### config.mk
export PLATFORM = ihp-sg13g2
export DESIGN_NAME = branch_resolve_predict
export DESIGN_NICKNAME = d
export VERILOG_FILES = /design/src/rtl/cpu_pkg.sv /design/src/rtl/sat_counter2.sv /design/src/rtl/branch_resolve_predict.sv
export SDC_FILE = /design/constraint.sdc
export NUM_CORES = 1
export LEC_CHECK = 0
export BUFFER_PORTS_ARGS = -buffer_cell sg13g2_buf_2
export CORE_MARGIN = 25
export CORE_UTILIZATION = 47
export CTS_BUF_LIST = sg13g2_buf_4 sg13g2_buf_8 sg13g2_buf_16
export CTS_CLUSTER_DIAMETER = 30
export DETAILED_ROUTE_END_ITERATION = 12
export PLACE_DENSITY = 0.72
export SLEW_MARGIN = 20
export SYNTH_ARGS = -nofsm -noshare
export SYNTH_HDL_FRONTEND = slang
export SYNTH_SLANG_ARGS = --single-unit
### constraint.sdc
create_clock -name clk -period 2.7 [get_ports clk]
set_input_delay 0.27 -clock clk [delete_from_list [all_inputs] [get_ports clk]]
set_output_delay 0.27 -clock clk [all_outputs]
set_load 0.05 [all_outputs]
### src/rtl/cpu_pkg.sv
// Shared encodings for the branch resolve/predict slice: branch kinds,
// 2-bit counter values and the table-clear sequencer states.
package cpu_pkg;

   localparam logic [2:0] BR_BEQ  = 3'd0;
   localparam logic [2:0] BR_BNE  = 3'd1;
   localparam logic [2:0] BR_BGTZ = 3'd2;
   localparam logic [2:0] BR_BLEZ = 3'd3;
   localparam logic [2:0] BR_BLTZ = 3'd4;
   localparam logic [2:0] BR_BGEZ = 3'd5;

   localparam logic [1:0] CNT_SN = 2'b00;
   localparam logic [1:0] CNT_WN = 2'b01;
   localparam logic [1:0] CNT_WT = 2'b10;
   localparam logic [1:0] CNT_ST = 2'b11;

   typedef enum logic {
      ST_IDLE  = 1'b0,
      ST_CLEAR = 1'b1
   } clr_state_t;

endpackage

### src/rtl/sat_counter2.sv
// Next-state function of a 2-bit saturating direction counter.
module sat_counter2
   import cpu_pkg::*;
(
   input  logic [1:0] cnt,
   input  logic       taken,
   output logic [1:0] nxt
);

   always_comb begin
      nxt = cnt;
      if (taken) begin
         if (cnt != CNT_ST) nxt = cnt + 2'd1;
      end else begin
         if (cnt != CNT_SN) nxt = cnt - 2'd1;
      end
   end

endmodule

### src/rtl/branch_resolve_predict.sv
// Branch resolution for six MIPS conditional branches plus a direct-mapped
// 2-bit BHT predictor, misprediction flag, statistics and a table-clear FSM.
//
//   state    | meaning
//   ---------+-------------------------------------------------------------
//   ST_IDLE  | table live: predictions served, legal resolves train it
//   ST_CLEAR | one entry per cycle rewritten to weakly not-taken, busy=1
module branch_resolve_predict
   import cpu_pkg::*;
#(
   parameter int DATA_W    = 32,
   parameter int PC_W      = 32,
   parameter int BHT_DEPTH = 64,
   parameter int CNT_W     = 32
) (
   input  logic              clk,
   input  logic              reset,
   input  logic [PC_W-1:0]   pred_pc,
   output logic              pred_taken,
   input  logic              res_valid,
   input  logic [PC_W-1:0]   res_pc,
   input  logic [DATA_W-1:0] rs_data,
   input  logic [DATA_W-1:0] rt_data,
   input  logic [2:0]        branch_op,
   input  logic              res_pred_taken,
   output logic              res_taken,
   output logic              mispredict,
   input  logic              clear_req,
   output logic              busy,
   output logic [CNT_W-1:0]  branch_count,
   output logic [CNT_W-1:0]  mispredict_count
);

   localparam int IDX_W = $clog2(BHT_DEPTH);

   logic [1:0]       bht [BHT_DEPTH];
   clr_state_t       state;
   logic [IDX_W-1:0] clr_idx;
   logic [IDX_W-1:0] res_idx;
   logic [IDX_W-1:0] pred_idx;
   logic             legal;
   logic             cond;
   logic             rs_neg;
   logic             rs_zero;
   logic             resolved;
   logic             upd_en;
   logic [1:0]       upd_cnt;
   logic             unused_pc_bits;

   assign res_idx  = res_pc[IDX_W+1:2];
   assign pred_idx = pred_pc[IDX_W+1:2];
   assign unused_pc_bits = ^{res_pc[PC_W-1:IDX_W+2], res_pc[1:0],
                             pred_pc[PC_W-1:IDX_W+2], pred_pc[1:0]};

   // Signed compares against zero reduce to the sign bit and a zero test.
   assign rs_neg  = rs_data[DATA_W-1];
   assign rs_zero = (rs_data == '0);
   assign legal   = (branch_op <= BR_BGEZ);

   always_comb begin
      cond = 1'b0;
      case (branch_op)
         BR_BEQ:  cond = (rs_data == rt_data);
         BR_BNE:  cond = (rs_data != rt_data);
         BR_BGTZ: cond = ~rs_neg & ~rs_zero;
         BR_BLEZ: cond = rs_neg | rs_zero;
         BR_BLTZ: cond = rs_neg;
         BR_BGEZ: cond = ~rs_neg;
         default: cond = 1'b0;
      endcase
   end

   assign resolved   = res_valid & legal;
   assign res_taken  = resolved & cond;
   assign mispredict = resolved & (res_taken != res_pred_taken);

   assign busy       = (state == ST_CLEAR);
   assign pred_taken = ~busy & bht[pred_idx][1];
   assign upd_en     = resolved & (state == ST_IDLE) & ~clear_req;

   sat_counter2 u_sat (
      .cnt   (bht[res_idx]),
      .taken (res_taken),
      .nxt   (upd_cnt)
   );

   always_ff @(posedge clk or negedge reset) begin
      if (!reset) begin
         for (int i = 0; i < BHT_DEPTH; i++) bht[i] <= CNT_WN;
      end else if (state == ST_CLEAR) begin
         bht[clr_idx] <= CNT_WN;
      end else if (upd_en) begin
         bht[res_idx] <= upd_cnt;
      end
   end

   always_ff @(posedge clk or negedge reset) begin
      if (!reset) begin
         state   <= ST_IDLE;
         clr_idx <= '0;
      end else begin
         case (state)
            ST_IDLE: begin
               if (clear_req) begin
                  state   <= ST_CLEAR;
                  clr_idx <= '0;
               end
            end
            ST_CLEAR: begin
               clr_idx <= clr_idx + 1'b1;
               if (clr_idx == IDX_W'(BHT_DEPTH - 1)) state <= ST_IDLE;
            end
            default: state <= ST_IDLE;
         endcase
      end
   end

   // Statistics keep counting through a clear and stick at all-ones.
   always_ff @(posedge clk or negedge reset) begin
      if (!reset) begin
         branch_count     <= '0;
         mispredict_count <= '0;
      end else begin
         if (resolved && (branch_count != '1))
            branch_count <= branch_count + 1'b1;
         if (mispredict && (mispredict_count != '1))
            mispredict_count <= mispredict_count + 1'b1;
      end
   end

endmodule

Yosys cells after proc, flatten, opt, wreduce, memory -nomap -nowiden
Cells that the tools add are included.
{"block": "totals", "elab_cells": 140, "memories": 0, "ramBits": 0, "latchBits": 0, "rom_bits": 0, "ff_bits": 199}
{"block": "classes", "n_div": 0, "n_mux": 22, "n_shift": 0, "add_sub_neg": 5, "eq_ne": 13, "n_reduce_logical": 8, "order_cmp": 6, "mul": 0, "bitwise": 18}
{"operator": "two-way mux 128 bit", "n": 2}
{"operator": "bitwise mux 128 bit", "n": 1}
{"operator": "adder 32 x 1 -> 32 bit (second input constant)", "n": 2}
{"operator": "bitwise AND 64 bit", "n": 1}
{"operator": "inequality test 32 bit (second input constant)", "n": 2}
{"operator": "NOT 64 bit", "n": 1}
{"operator": "OR 64 bit", "n": 1}
{"operator": "equality test 32 bit", "n": 1}
{"operator": "logical NOT 32 bit", "n": 1}
{"operator": "inequality test 32 bit", "n": 1}
{"operator": "binary-select mux 2 bit (select 6 bit)", "n": 2}
{"operator": "demux 2 bit (select 6 bit)", "n": 2}
{"operator": "greater-or-equal comparator 7 bit (second input constant)", "n": 3}
{"operator": "NOT 6 -> 7 bit", "n": 3}
{"operator": "two-way mux 2 bit", "n": 9}
{"operator": "less-than comparator 7 x 1 -> 1 bit (second input constant)", "n": 2}
{"operator": "case mux 6 bit (2 select lines)", "n": 1}
{"operator": "bitwise AND 1 bit", "n": 7}
{"operator": "adder 6 x 1 -> 6 bit (second input constant)", "n": 1}
{"operator": "equality test 3 x 2 -> 1 bit (second input constant)", "n": 2}
{"operator": "equality test 3 bit (second input constant)", "n": 2}
{"operator": "equality test 6 bit (second input constant)", "n": 1}
{"operator": "two-way mux 6 bit", "n": 1}
{"operator": "case mux 1 bit (6 select lines)", "n": 1}
{"operator": "13 further kinds", "n": 22}

Logic depth before layout (Yosys ltp)
Gate-level depths: netlist (run 1).
{"block": "depth", "depth_word": 10, "ltp_mapped": 15}

Hierarchy
Synthesis (run 1) repeated with hierarchy kept, for this count alone.
{"block": "unflattened", "hier_cells": 1296, "hier_area_um2": 20813.8}
{"module": "branch_resolve_predict", "seq_area_each_um2": 9748.8, "cells_per_inst": 1290, "area_each_um2": 20759.4, "instances": 1}
{"module": "sat_counter2", "seq_area_each_um2": 0.0, "cells_per_inst": 6, "area_each_um2": 54.4, "instances": 1}

Least setup slack after synthesis (run 1)
No wires, ideal clock.
{"block": "synth_timing", "kind": "input -> output", "startpoint": "input pred_pc[2]", "endpoint": "output pred_taken", "stages": 6, "slack_ns": 0.751, "t_arrival_ns": 1.679, "cell_sequence": "buf_1 buf_1 mux4_1 mux4_1 mux4_1 nor2b_1"}
{"block": "synth_between", "elab_chain_cells": 5}
{"item": "start: declaration", "line_no": "branch_resolve_predict.sv:18", "source": "input logic [PC_W-1:0] pred_pc,"}
{"item": "NOT 6 -> 7 bit (implied by the code)", "line_no": "branch_resolve_predict.sv:78", "source": "assign pred_taken = ~busy & bht[pred_idx][1];"}
{"item": "binary-select mux 2 bit (select 6 bit)", "line_no": "branch_resolve_predict.sv:78"}
{"item": "two-way mux 2 bit (implied by the code) (2 in a row)", "line_no": "branch_resolve_predict.sv:78"}
{"item": "bitwise AND 1 bit", "line_no": "branch_resolve_predict.sv:78"}
{"item": "end: declaration", "line_no": "branch_resolve_predict.sv:19", "source": "output logic pred_taken,"}
Every way passes these cells. The select of a mux whose other input is x is not followed.

Worst setup path after layout (run 1)
{"block": "layout_timing", "startpoint": "input res_pc[3]", "endpoint": "register bht[91] in the netlist's numbering"}
{"block": "layout_between", "elab_chain_cells": 10, "word_cells_on_any_way": 19, "classes_between": "add/sub (2); order compare (2); eq/ne (1); mux (11); bitwise (1); reduce/logical (2)"}
{"item": "start: declaration", "line_no": "branch_resolve_predict.sv:21", "source": "input logic [PC_W-1:0] res_pc,"}
{"item": "NOT 6 -> 7 bit (implied by the code) (*)", "line_no": "branch_resolve_predict.sv:82, branch_resolve_predict.sv:93"}
{"item": "binary-select mux 2 bit (select 6 bit)", "line_no": "branch_resolve_predict.sv:82", "source": ".cnt (bht[res_idx]),"}
{"item": "two-way mux 2 bit (implied by the code) (2 in a row)", "line_no": "branch_resolve_predict.sv:82"}
{"item": "subtractor 2 x 1 -> 2 bit, or another cell as far along", "line_no": "sat_counter2.sv:15", "source": "if (cnt != CNT_SN) nxt = cnt - 2'd1;"}
{"item": "two-way mux 2 bit, on equally long branches", "line_no": "sat_counter2.sv:15, sat_counter2.sv:13"}
{"item": "two-way mux 2 bit", "line_no": "sat_counter2.sv:12", "source": "if (taken) begin"}
{"item": "bitwise mux 128 bit (*)", "line_no": "branch_resolve_predict.sv:93", "source": "bht[res_idx] <= upd_cnt;"}
{"item": "two-way mux 128 bit (*)", "line_no": "branch_resolve_predict.sv:92", "source": "end else if (upd_en) begin"}
{"item": "two-way mux 128 bit (*)", "line_no": "branch_resolve_predict.sv:90", "source": "end else if (state == ST_CLEAR) begin"}
{"item": "end signal: indexed assignment", "line_no": "branch_resolve_predict.sv:93"}
{"item": "end: declaration", "line_no": "branch_resolve_predict.sv:36", "source": "logic [1:0] bht [BHT_DEPTH];"}
Every way passes the cells marked *; elsewhere a longest branch is shown, timed or not. The select of a mux whose other input is x is not followed.
A chain may end at the register's enable or synchronous reset.

==> results of run 1 <==
==> cell families after synthesis <==
logic type,count (synthesis)
flip-flops,199
XOR/XNOR,90
AO/OA/AOI/OAI,427
AND/OR/NAND/NOR,664
buffers and inverters,279
multiplexers,41
==> report_power, final <==
part	internal, mW	switching, mW
Sequential	4.59	0.215
Clock	1.77	0.977
Combinational	0.608	1.19
Total	6.97	2.38
==> worst paths after layout <==
check / start / to / slack (ns) / depth (start not counted)
max in group asynchronous: reset / branch_count[10]$_DFFE_PN0P_ / 1.71 / 4
min: reset / bht[89]$_DFFE_PN0P_ / 0.22 / 1
max reg2reg: bht[118]$_DFFE_PN1P_ / bht[91]$_DFFE_PN0P_ / 0.66 / 10
min in group clk: clear_req / busy$_DFF_PN0_ / 0.23 / 3
min reg2reg: mispredict_count[28]$_DFFE_PN0P_ / mispredict_count[28]$_DFFE_PN0P_ / 0.29 / 1
max: res_pc[3] / bht[91]$_DFFE_PN0P_ / 0.47 / 11
==> layout make-up <==
cell class | count | share of cell area, %
Clock buffer | 49 | 5.47
Inverter | 82 | 1.64
Clock inverter | 7 | 0.139
Timing Repair Buffer | 375 | 11.4
Sequential cell | 199 | 35.5
Multi-Input combinational cell | 1222 | 45.9
==> sequential cells by signal, summed over array words and instances, names as in the netlist <==
| name | count |
|---|---|
| bht | 128 |
| branch_count | 32 |
| busy | 1 |
| clr_idx | 6 |
| mispredict_count | 32 |
==> per-layer routing <==
metal   track usage (%)  vias to the layer above
Metal3             17.4                      700
Metal5                0                        -
Metal4             1.17                       21
Metal1                -                     6526
Metal2             23.1                     6268
==> synth_stat cells (19+ instances only) <==
cell,count
a22oi_1,102
and2_1,63
nand3_1,107
buf_2,37
buf_4,32
a221oi_1,19
nand2_1,213
buf_1,101
o21ai_1,167
nor2_1,110
mux4_1,31
xnor2_1,81
dfrbpq_1,199
nand4_1,38
a21oi_1,132
nor2b_1,31
buf_8,23
nor3_1,23
inv_1,80
==> out/qor.yml, run 1 <==
clock_network:
  clock_path_buffers: 3
  cts-root-buf: "buf_8"
  clk_pin_slew_ns: 0.03
  cts_sinks: 199
  cts_tree: "done"
  cts_buffers: 49
  hold_buffers: 0
  cts_max_level: 5
  post_cts_resized: 0
  postCtsSetupRepairBufs: 0
  clkLatencyLatePin_ns: 0.40
critical_path:
  cpMaxStageDelayCell: "a221oi_1"
  worst-setup-path-type: "in2reg"
  crit_path_start_kind: "input port"
  path_max_fanout: 8
  end_kind: "flop"
  path_cells: "buf_2 -> buf_1 -> nor2_1 -> a221oi_1 -> o21ai_1 -> a221oi_1 -> nand4_1 -> a21oi_2 -> buf_4 -> buf_2 -> o21ai_1"
  crit_buf_inv: 4
  crit_family: "compound AO/OA/AOI/OAI gates"
  critPathMaxStageDelay_ns: 0.28
  crit_required_ns: 2.94
  crit_arrival_ns: 2.47
worst_hold_path:
  min_path_type: "in2async"
floorplanning:
  coreArea_um2: 52300
  start_util_pct: 48.0
  row_count: 60
  die_area_um2: 78900
  ioPinCount: 204
  fp.dieW_um: 281
  tap_cells: 0
  die_h_um: 281
sta:
  worst_slack_ns: 0.466
  rsz0062_at_grt: "false"
  setup-tns-final_ns: 0
  drv_fanout: 1
  worst_slew_pin_slew_ns: 0.739
  fin_skew_ns: 0.0367
  finalCritPeriodShare_pct: 82.7
  period_needed_ns: 2.23
  slew_headroom_pct: 70.5
  setup_viol: 0
  max_freq_mhz: 448
  hold_viol: 0
  fin_hold_ws_ns: 0.220
  finalMaxSlewViolations: 0
logic_synthesis:
  yosysWarnings: 1
  synth_top_flop_cell: "dfrbpq_1"
  syn_avg_cell_area_um2: 14.7
  synth.area.mux_share_pct: 5.44
  synth_cell_type_count: 37
  syn_area_um2: 25100
  yosys_register_bits: 199
  synth_compound_gate_area_share_pct: 16.7
  synth_comb_area_leader: "simple AND/OR/NAND/NOR gates"
  synth_area_leaders: "dfrbpq_1, nand2_1, o21ai_1, a21oi_1, mux4_1"
  synth_fp_nets: 1836
  synth.largest_area_cell: "dfrbpq_1"
  synth.top_cell.area_share_pct: 38.9
  synth_seq_area_share_pct: 38.9
  synth_xor_xnor_area_share_pct: 5.21
  syn_inst: 1700
  synth-simple-area-share_pct: 23.0
power_and_ir_drop:
  total_leakage_power_nw: 1690
  total_power_mw: 9.35
  p_per_area_nw_per_um2: 340
  vdd_ir_drop_max_mv: 5.98
routing:
  wl_metal4_um: 5420
  drtIter0Drc: 1016
  routedWlPerCell_um: 33.1
  metal3_length_um: 30300
  routed.top_layer: "Metal5"
  ant_nets: 0
  drc_errors: 0
  drt_first_pass_iters: 5
  metal2_length_um: 28300
  vias: 13515
  via_per_inst: 6.99
  drt-total-wl_um: 64100
outcome:
  outcome: "complete, but fails checks"
  violations: "fanout limit"
finish:
  instances_no_fill: 1934
  final_cell_mix: "nand2_1, dfrbpq_1, buf_1"
  fin_util_pct: 52.6
  nets: 2065
  num-fill-cells: 2966
  regArea_um2: 9750
  diodes: 0
  final_cell_area_um2: 27500
  drive_above_1_share_pct: 12.5
  final_common_cell: "nand2_1"
  area_growth_syn_to_layout_pct: 9.63
  multi_input_area_um2: 12600
global_routing:
  grtUsageTotal_pct: 10.3
  grt_pass1_wl_um: 95100
  overflow: 0
  grt_pass1_vias: 12876
  antenna_found_initial: 0
  grt_max_degree: 17
run:
  cap_violations: 0
placement:
  placedCellCount: 1878
  dp_slack_ns: 0.175
  gp_congestion: 0.598
  dpl-instance-area_um2: 25900
  dp_hpwl_um: 49700
  port_buffers: 151
Note: power is estimated with default switching activity, not from simulation.
==> inputs of run 2 (changes only) <==
--- a/config.mk
+++ b/config.mk
@@ -5,6 +5,7 @@
 export SDC_FILE = /design/constraint.sdc
 export NUM_CORES = 1
 export LEC_CHECK = 0
+export ABC_AREA = 1
 export BUFFER_PORTS_ARGS = -buffer_cell sg13g2_buf_2
 export CORE_MARGIN = 25
 export CORE_UTILIZATION = 47
==> constraint.sdc (replaced) <==
create_clock -name clk -period 2.2 [get_ports clk]
set_input_delay 0.22 -clock clk [delete_from_list [all_inputs] [get_ports clk]]
set_output_delay 0.22 -clock clk [all_outputs]
set_load 0.05 [all_outputs]
==> out/qor.yml, run 2 <==
outcome:
  outcome: "complete, but fails checks"  # unchanged
  violations: "fanout limit, setup timing"  # was fanout limit
routing:
  wl_metal4_um: 5400  # was 5420 um
  metal3_length_um: 30200  # was 30300 um
  drtIter0Drc: 1152  # was 1016
  ant_nets: 0  # unchanged
  vias: 15101  # was 13515
  metal2_length_um: 31300  # was 28300 um
  drt-total-wl_um: 67100  # was 64100 um
  drt_first_pass_iters: 5  # unchanged
  via_per_inst: 6.43  # was 6.99
  drc_errors: 0  # unchanged
  routedWlPerCell_um: 28.6  # was 33.1 um
clock_network:
  cts_max_level: 5  # unchanged
  clock_path_buffers: 3  # unchanged
  cts_tree: "done"  # unchanged
  cts_buffers: 49  # unchanged
  cts_sinks: 199  # unchanged
  clkLatencyLatePin_ns: 0.38  # was 0.40 ns
  clk_pin_slew_ns: 0.03  # about the same
  hold_buffers: 0  # unchanged
  cts-root-buf: "buf_8"  # unchanged
sta:
  worst_slew_pin_slew_ns: 0.500  # was 0.739 ns
  max_freq_mhz: 429
  setup_viol: 31  # was 0
  finalCritPeriodShare_pct: 106
  fin_hold_ws_ns: 0.0733  # was 0.220 ns
  slew_headroom_pct: 80.1  # was 70.5%
  rsz0062_at_grt: "true"  # was false
  hold_viol: 0  # unchanged
  drv_fanout: 1  # unchanged
  worst_slack_ns: -0.132  # was 0.466 ns
  fin_skew_ns: 0.0103  # was 0.0367 ns
  finalMaxSlewViolations: 0  # unchanged
  period_needed_ns: 2.33
logic_synthesis:
  synth.largest_area_cell: "dfrbpq_1"  # unchanged
  yosys-top-cells-count: "inv_1, nor2_1, o21ai_1"  # was nand2_1, dfrbpq_1, o21ai_1
  synth_fp_nets: 2097  # was 1836
  synth_area_leaders: "dfrbpq_1, o21ai_1, nor2_1, inv_1, nand2_1"  # was dfrbpq_1, nand2_1, o21ai_1, a21oi_1, mux4_1
  synth_cell_type_count: 30  # was 37
  syn_area_um2: 24900  # was 25100 um2
  synth_top_flop_cell: "dfrbpq_1"  # unchanged
  synth_seq_area_share_pct: 39.1  # was 38.9%
  synth.top_cell.area_share_pct: 39.1  # was 38.9%
  synth_most_common_cell: "inv_1"  # was nand2_1
  syn_avg_cell_area_um2: 12.7  # was 14.7 um2
  yosysWarnings: 1  # unchanged
  yosys_register_bits: 199  # unchanged
  syn_inst: 1961  # was 1700
placement:
  dpl-instance-area_um2: 27500  # was 25900 um2
  dp_slack_ns: -0.146  # was 0.175 ns
  port_buffers: 151  # unchanged
  dp_hpwl_um: 51700  # was 49700 um
  gp_congestion: 0.603  # was 0.598
  placedCellCount: 2243  # was 1878
finish:
  num-fill-cells: 2941  # was 2966
  regArea_um2: 9760  # was 9750 um2
  final_common_cell: "inv_1"  # was nand2_1
  final_cell_mix: "inv_1, nor2_1, buf_1"  # was nand2_1, dfrbpq_1, buf_1
  diodes: 0  # unchanged
  top_register: "bht"  # unchanged
  multi_input_area_um2: 12400  # was 12600 um2
  instances_no_fill: 2349  # was 1934
  largest_reg_flops: 128  # unchanged
  nets: 2478  # was 2065
  final_cell_area_um2: 29700  # was 27500 um2
  area_growth_syn_to_layout_pct: 19.3  # was 9.63%
  top_regs: "bht: 128 flops, branch_count: 32 flops, mispredict_count: 32 flops"  # unchanged
  drive_above_1_share_pct: 15.0  # was 12.5%
floorplanning:
  coreArea_um2: 52000  # was 52300 um2
  fp.dieW_um: 280  # was 281 um
  ioPinCount: 204  # unchanged
  tap_cells: 0  # unchanged
  row_count: 60  # unchanged
  die_area_um2: 78500  # was 78900 um2
  start_util_pct: 47.9  # was 48.0%
  die_h_um: 280  # was 281 um
critical_path:
  worst-setup-path-type: "reg2reg"  # was in2reg
  crit_required_ns: 2.45  # was 2.94 ns
  end_kind: "flop"  # unchanged
  crit_path_start_kind: "flop"  # was input port
  crit_family: "simple AND/OR/NAND/NOR gates"  # was compound AO/OA/AOI/OAI gates
  crit_buf_inv: 3  # was 4
  path_cells: "nand3_1 -> nor3_2 -> nand4_1 -> nor3_2 -> nand4_1 -> nor3_2 -> nand4_1 -> nor3_2 -> nand4_1 -> buf_2 -> nor3_2 -> nand3_1 -> nand2_2 -> buf_8 -> buf_16 -> nand2_2 -> o21ai_1"  # was buf_2 -> buf_1 -> nor2_1 -> a221oi_1 -> o21ai_1 -> a221oi_1 -> nand4_1 -> a21oi_2 -> buf_4 -> buf_2 -> o21ai_1
  crit_path_frequent_cell: "nor3_2"
  critPathMaxStageDelay_ns: 0.18  # was 0.28 ns
  crit_arrival_ns: 2.58  # was 2.47 ns
  crit_cells: 17  # was 11
  rr_worst_depth: 17  # was 10
  cpMaxStageDelayCell: "dfrbpq_2"  # was a221oi_1
  path_max_fanout: 8  # unchanged
power_and_ir_drop:
  vdd_ir_drop_max_mv: 15.7  # was 5.98 mV
  total_leakage_power_nw: 1550  # was 1690 nW
  total_power_mw: 15.3  # was 9.35 mW
  p_per_area_nw_per_um2: 514  # was 340 nW/um2
run:
  cap_violations: 0  # unchanged
global_routing:
  grt_max_degree: 17  # unchanged
  grt_pass1_vias: 14396  # was 12876
  grtUsageTotal_pct: 11.0  # was 10.3%
  grt_pass1_wl_um: 100000  # was 95100 um
  antenna_found_initial: 0  # unchanged
  overflow: 0  # unchanged
worst_hold_path:
  min_path_cells: 2
  min_path_type: "in2reg"  # was in2async
## run 2: cell types whose count changed after synthesis, sizes merged, moves of 15 or more
cell	previous run	this run
a221oi	19	3
a22oi	102	117
and2	63	20
buf	197	140
inv	82	272
mux4	31	0
nand4	38	16
nor2	112	252
nor2b	32	6
nor3	25	153
o21ai	167	213
xnor2	81	44
xor2	9	37
## run 2: repair_timing
action,CTS,global route
resized for setup,15,26
pin swaps,3,12
setup buffers,42,9
setup endpoints to repair,53,63
## run 2: path summary, 6_finish.rpt
| kind | from | endpoint | slack, ns |
|---|---|---|---|
| setup / recovery | branch_count[2]$_DFFE_PN0P_ | branch_count[15]$_DFFE_PN0P_ | -0.13 |
| hold / removal | clear_req | busy$_DFF_PN0_ | 0.07 |
| setup reg to reg | branch_count[2]$_DFFE_PN0P_ | branch_count[15]$_DFFE_PN0P_ | -0.13 |
| hold reg to reg | mispredict_count[5]$_DFFE_PN0P_ | mispredict_count[5]$_DFFE_PN0P_ | 0.29 |
| max in group asynchronous | reset | mispredict_count[4]$_DFFE_PN0P_ | 1.42 |
| min in group asynchronous | reset | branch_count[2]$_DFFE_PN0P_ | 0.26 |
## run 2: kinds of logic after synthesis
family | Yosys count | synth area share, %
compound gates | 459 | 17.7
xor+xnor | 81 | 4.72
buf+inv | 412 | 11.5
flops | 199 | 39.1
simple gates | 810 | 27.0
## run 2: layer usage
layer	track usage (%)	vias to the layer above	share of wire [%]
Metal5	0.0441	-	0.30
Metal4	0.985	26	8.0
Metal3	17.8	782	45
Metal2	26.0	6857	47
Metal1	-	7436	-
## run 2: layout make-up
cell class                      instances  area share (%)
Clock buffer                           49            5.06
Sequential cell                       199            32.8
Timing Repair Buffer                  470            15.2
Clock inverter                          9           0.165
Multi-Input combinational cell       1350            41.7
Inverter                              272            5.05
## run 2: metrics by stage
step | utilization (%) | setup TNS [ns]
after floorplan | - | -10.54
after global placement | 52.9 | -5.27
after detailed placement | 52.9 | -10.62
after CTS | 56.8 | -1.21
after global routing | 57.1 | -11.18
final | 57.1 | -3.31
## run 2: power by group
group / switching (mW) / total (mW) / internal, mW
combinational: 2.99 / 4.71 / 1.72
clock: 1.19 / 3.37 / 2.17
sequential: 0.480 / 7.19 / 6.71
total: 4.66 / 15.3 / 10.6
==> inputs of run 3 (changes only) <==
==> constraint.sdc (replaced) <==
create_clock -name clk -period 2.2 [get_ports clk]
set_input_delay 0.11 -clock clk [delete_from_list [all_inputs] [get_ports clk]]
set_output_delay 0.11 -clock clk [all_outputs]
set_load 0.05 [all_outputs]
==> out/qor.yml, run 3 (synthesis results as in run 2) <==
sta:
  worst_slack_ns: -0.0793  # was -0.132 ns
  hold_viol: 0  # unchanged
  setup_viol: 31  # unchanged
  period_needed_ns: 2.28  # was 2.33 ns
  finalMaxSlewViolations: 0  # unchanged
  worst_slew_pin_slew_ns: 0.567  # was 0.500 ns
  slew_headroom_pct: 77.4  # was 80.1%
  fin_hold_ws_ns: 0.175  # was 0.0733 ns
  fin_skew_ns: 0.0101  # was 0.0103 ns
  max_freq_mhz: 439  # was 429 MHz
  drv_fanout: 1  # unchanged
  finalCritPeriodShare_pct: 104  # was 106%
  rsz0062_at_grt: "true"  # unchanged
routing:
  vias: 14911  # was 15101
  drt-total-wl_um: 66300  # was 67100 um
  metal3_length_um: 31100  # was 30200 um
  wl_metal4_um: 4640  # was 5400 um
  ant_nets: 0  # unchanged
  metal2_length_um: 30400  # was 31300 um
  routedWlPerCell_um: 28.7  # was 28.6 um
  drtIter0Drc: 1205  # was 1152
  drt_first_pass_iters: 7  # was 5
  routed.top_layer: "Metal5"  # unchanged
  drc_errors: 0  # unchanged
  via_per_inst: 6.46  # was 6.43
outcome:
  violations: "fanout limit, setup timing"  # unchanged
  outcome: "complete, but fails checks"  # unchanged
finish:
  fin_util_pct: 56.4  # was 57.1%
  final_cell_area_um2: 29300  # was 29700 um2
  diodes: 0  # unchanged
  largest_reg_flops: 128  # unchanged
  final_common_cell: "inv_1"  # unchanged
  nets: 2439  # was 2478
  drive_above_1_share_pct: 14.3  # was 15.0%
  area_growth_syn_to_layout_pct: 17.7  # was 19.3%
  final_cell_mix: "inv_1, nor2_1, o21ai_1"  # was inv_1, nor2_1, buf_1
  top_regs: "bht: 128 flops, branch_count: 32 flops, mispredict_count: 32 flops"  # unchanged
  top_register: "bht"  # unchanged
critical_path:
  path_cells: "nand3_1 -> nor3_2 -> nand4_1 -> nor3_2 -> nand4_1 -> nor3_2 -> nand4_1 -> nor3_2 -> nand4_1 -> nor3_2 -> nand3_1 -> nand2_2 -> buf_8 -> buf_8 -> nand2_2 -> o21ai_1"  # was nand3_1 -> nor3_2 -> nand4_1 -> nor3_2 -> nand4_1 -> nor3_2 -> nand4_1 -> nor3_2 -> nand4_1 -> buf_2 -> nor3_2 -> nand3_1 -> nand2_2 -> buf_8 -> buf_16 -> nand2_2 -> o21ai_1
  end_kind: "flop"  # unchanged
  r2r-start: "branch_count[0]$_DFFE_PN0P_"  # was branch_count[2]$_DFFE_PN0P_
  crit_arrival_ns: 2.51  # was 2.58 ns
  r2r-end: "branch_count[25]$_DFFE_PN0P_"  # was branch_count[15]$_DFFE_PN0P_
  path_max_fanout: 8  # unchanged
  crit_path_frequent_cell: "nor3_2"  # unchanged
  critPathLaunch: "branch_count[0]$_DFFE_PN0P_"  # was branch_count[2]$_DFFE_PN0P_
  critPathMaxStageDelay_ns: 0.19  # was 0.18 ns
  cpMaxStageDelayCell: "dfrbpq_2"  # unchanged
  crit_path_start_kind: "flop"  # unchanged
  rr_worst_depth: 16  # was 17
  r2r_slack_ns: -0.08  # was -0.13 ns
  crit_required_ns: 2.43  # was 2.45 ns
  worst-setup-path-type: "reg2reg"  # unchanged
floorplanning:
  fp.dieW_um: 280  # unchanged
  die_area_um2: 78500  # unchanged
  tap_cells: 0  # unchanged
  coreArea_um2: 52000  # unchanged
  ioPinCount: 204  # unchanged
  die_h_um: 280  # unchanged
  row_count: 60  # unchanged
  start_util_pct: 47.9  # unchanged
clock_network:
  cts_tree: "done"  # unchanged
  cts_max_level: 5  # unchanged
  clock_path_buffers: 3  # unchanged
  cts-root-buf: "buf_8"  # unchanged
  cts_buffers: 49  # unchanged
  clk_pin_slew_ns: 0.03  # about the same
  clkLatencyLatePin_ns: 0.38  # about the same
  cts_sinks: 199  # unchanged
global_routing:
  grt_pass1_wl_um: 99100  # was 100000 um
  antenna_found_initial: 0  # unchanged
  grt_max_degree: 17  # unchanged
  grt_pass1_vias: 14091  # was 14396
  overflow: 0  # unchanged
  grtUsageTotal_pct: 10.9  # was 11.0%
run:
  cap_violations: 0  # unchanged
power_and_ir_drop:
  total_power_mw: 15.3  # about the same
  p_per_area_nw_per_um2: 521  # was 514 nW/um2
  vdd_ir_drop_max_mv: 26.4  # was 15.7 mV
  total_leakage_power_nw: 1580  # was 1550 nW
placement:
  dp_hpwl_um: 51000  # was 51700 um
  port_buffers: 151  # unchanged
  dp_slack_ns: -0.0853  # was -0.146 ns
  dpl-instance-area_um2: 27300  # was 27500 um2
  gp_congestion: 0.609  # was 0.603
worst_hold_path:
  hold_end: "mispredict_count[31]$_DFFE_PN0P_"  # was busy$_DFF_PN0_
  min_from: "res_pred_taken"  # was clear_req
  min_path_type: "in2reg"  # unchanged
  min_path_cells: 5  # was 2
==> run 3: critical path: cells and delay by family, from the launching register on <==
kind | cells | cell delay (ns)
simple gates | 13 | 1.70
buf+inv | 2 | 0.20
flops | 1 | 0.19
compound gates | 1 | 0.05
==> run 3: per-layer routing <==
| layer | GRT usage, % | vias up |
|---|---|---|
| Metal4 | 0.369 | 19 |
| Metal5 | 0 | - |
| Metal3 | 18.4 | 727 |
| Metal1 | - | 7357 |
| Metal2 | 25.4 | 6808 |
==> run 3: report_power, final <==
group          internal (mW)  switching (mW)
clock network           2.17            1.17
logic                   1.76            3.01
registers               6.71           0.467
total                   10.6            4.65
==> run 3: how the worst max path moves through the flow <==
stage	to	depth (start not counted)
6_report	branch_count[25]$_DFFE_PN0P_	16
5_1_grt	branch_count[19]$_DFFE_PN0P_	16
3_3_place_gp	mispredict_count[19]$_DFFE_PN0P_	24
3_5_place_dp	bht[56]$_DFFE_PN1P_	21
2_1_floorplan	branch_count[19]$_DFFE_PN0P_	20
4_1_cts	branch_count[19]$_DFFE_PN0P_	16
==> run 3: layout make-up <==
| class | count | area (um2) |
|---|---|---|
| Clock buffer | 49 | 1500 |
| Clock inverter | 8 | 43.5 |
| Fill cell | 2946 | 22700 |
| Inverter | 272 | 1500 |
| Multi-Input combinational cell | 1350 | 12400 |
| Sequential cell | 199 | 9760 |
| Timing Repair Buffer | 431 | 4170 |
==> run 3: timing repair <==
| action | CTS | global route |
|---|---|---|
| setup buffers | 17 | 16 |
| setup endpoints to repair | 45 | 63 |
| hold endpoints to repair | 2 | 0 |
| hold buffers | 2 | 0 |
| resized for setup | 5 | 29 |
| pin swaps | 0 | 9 |
==> run 3: through the flow <==
stage          TNS, ns  instances
6_report         -1.38       2309
5_1_grt          -8.27       2309
4_1_cts              0       2294
3_5_place_dp     -4.69       2218
3_3_place_gp    -0.167       2218
2_1_floorplan   -10.54       1961
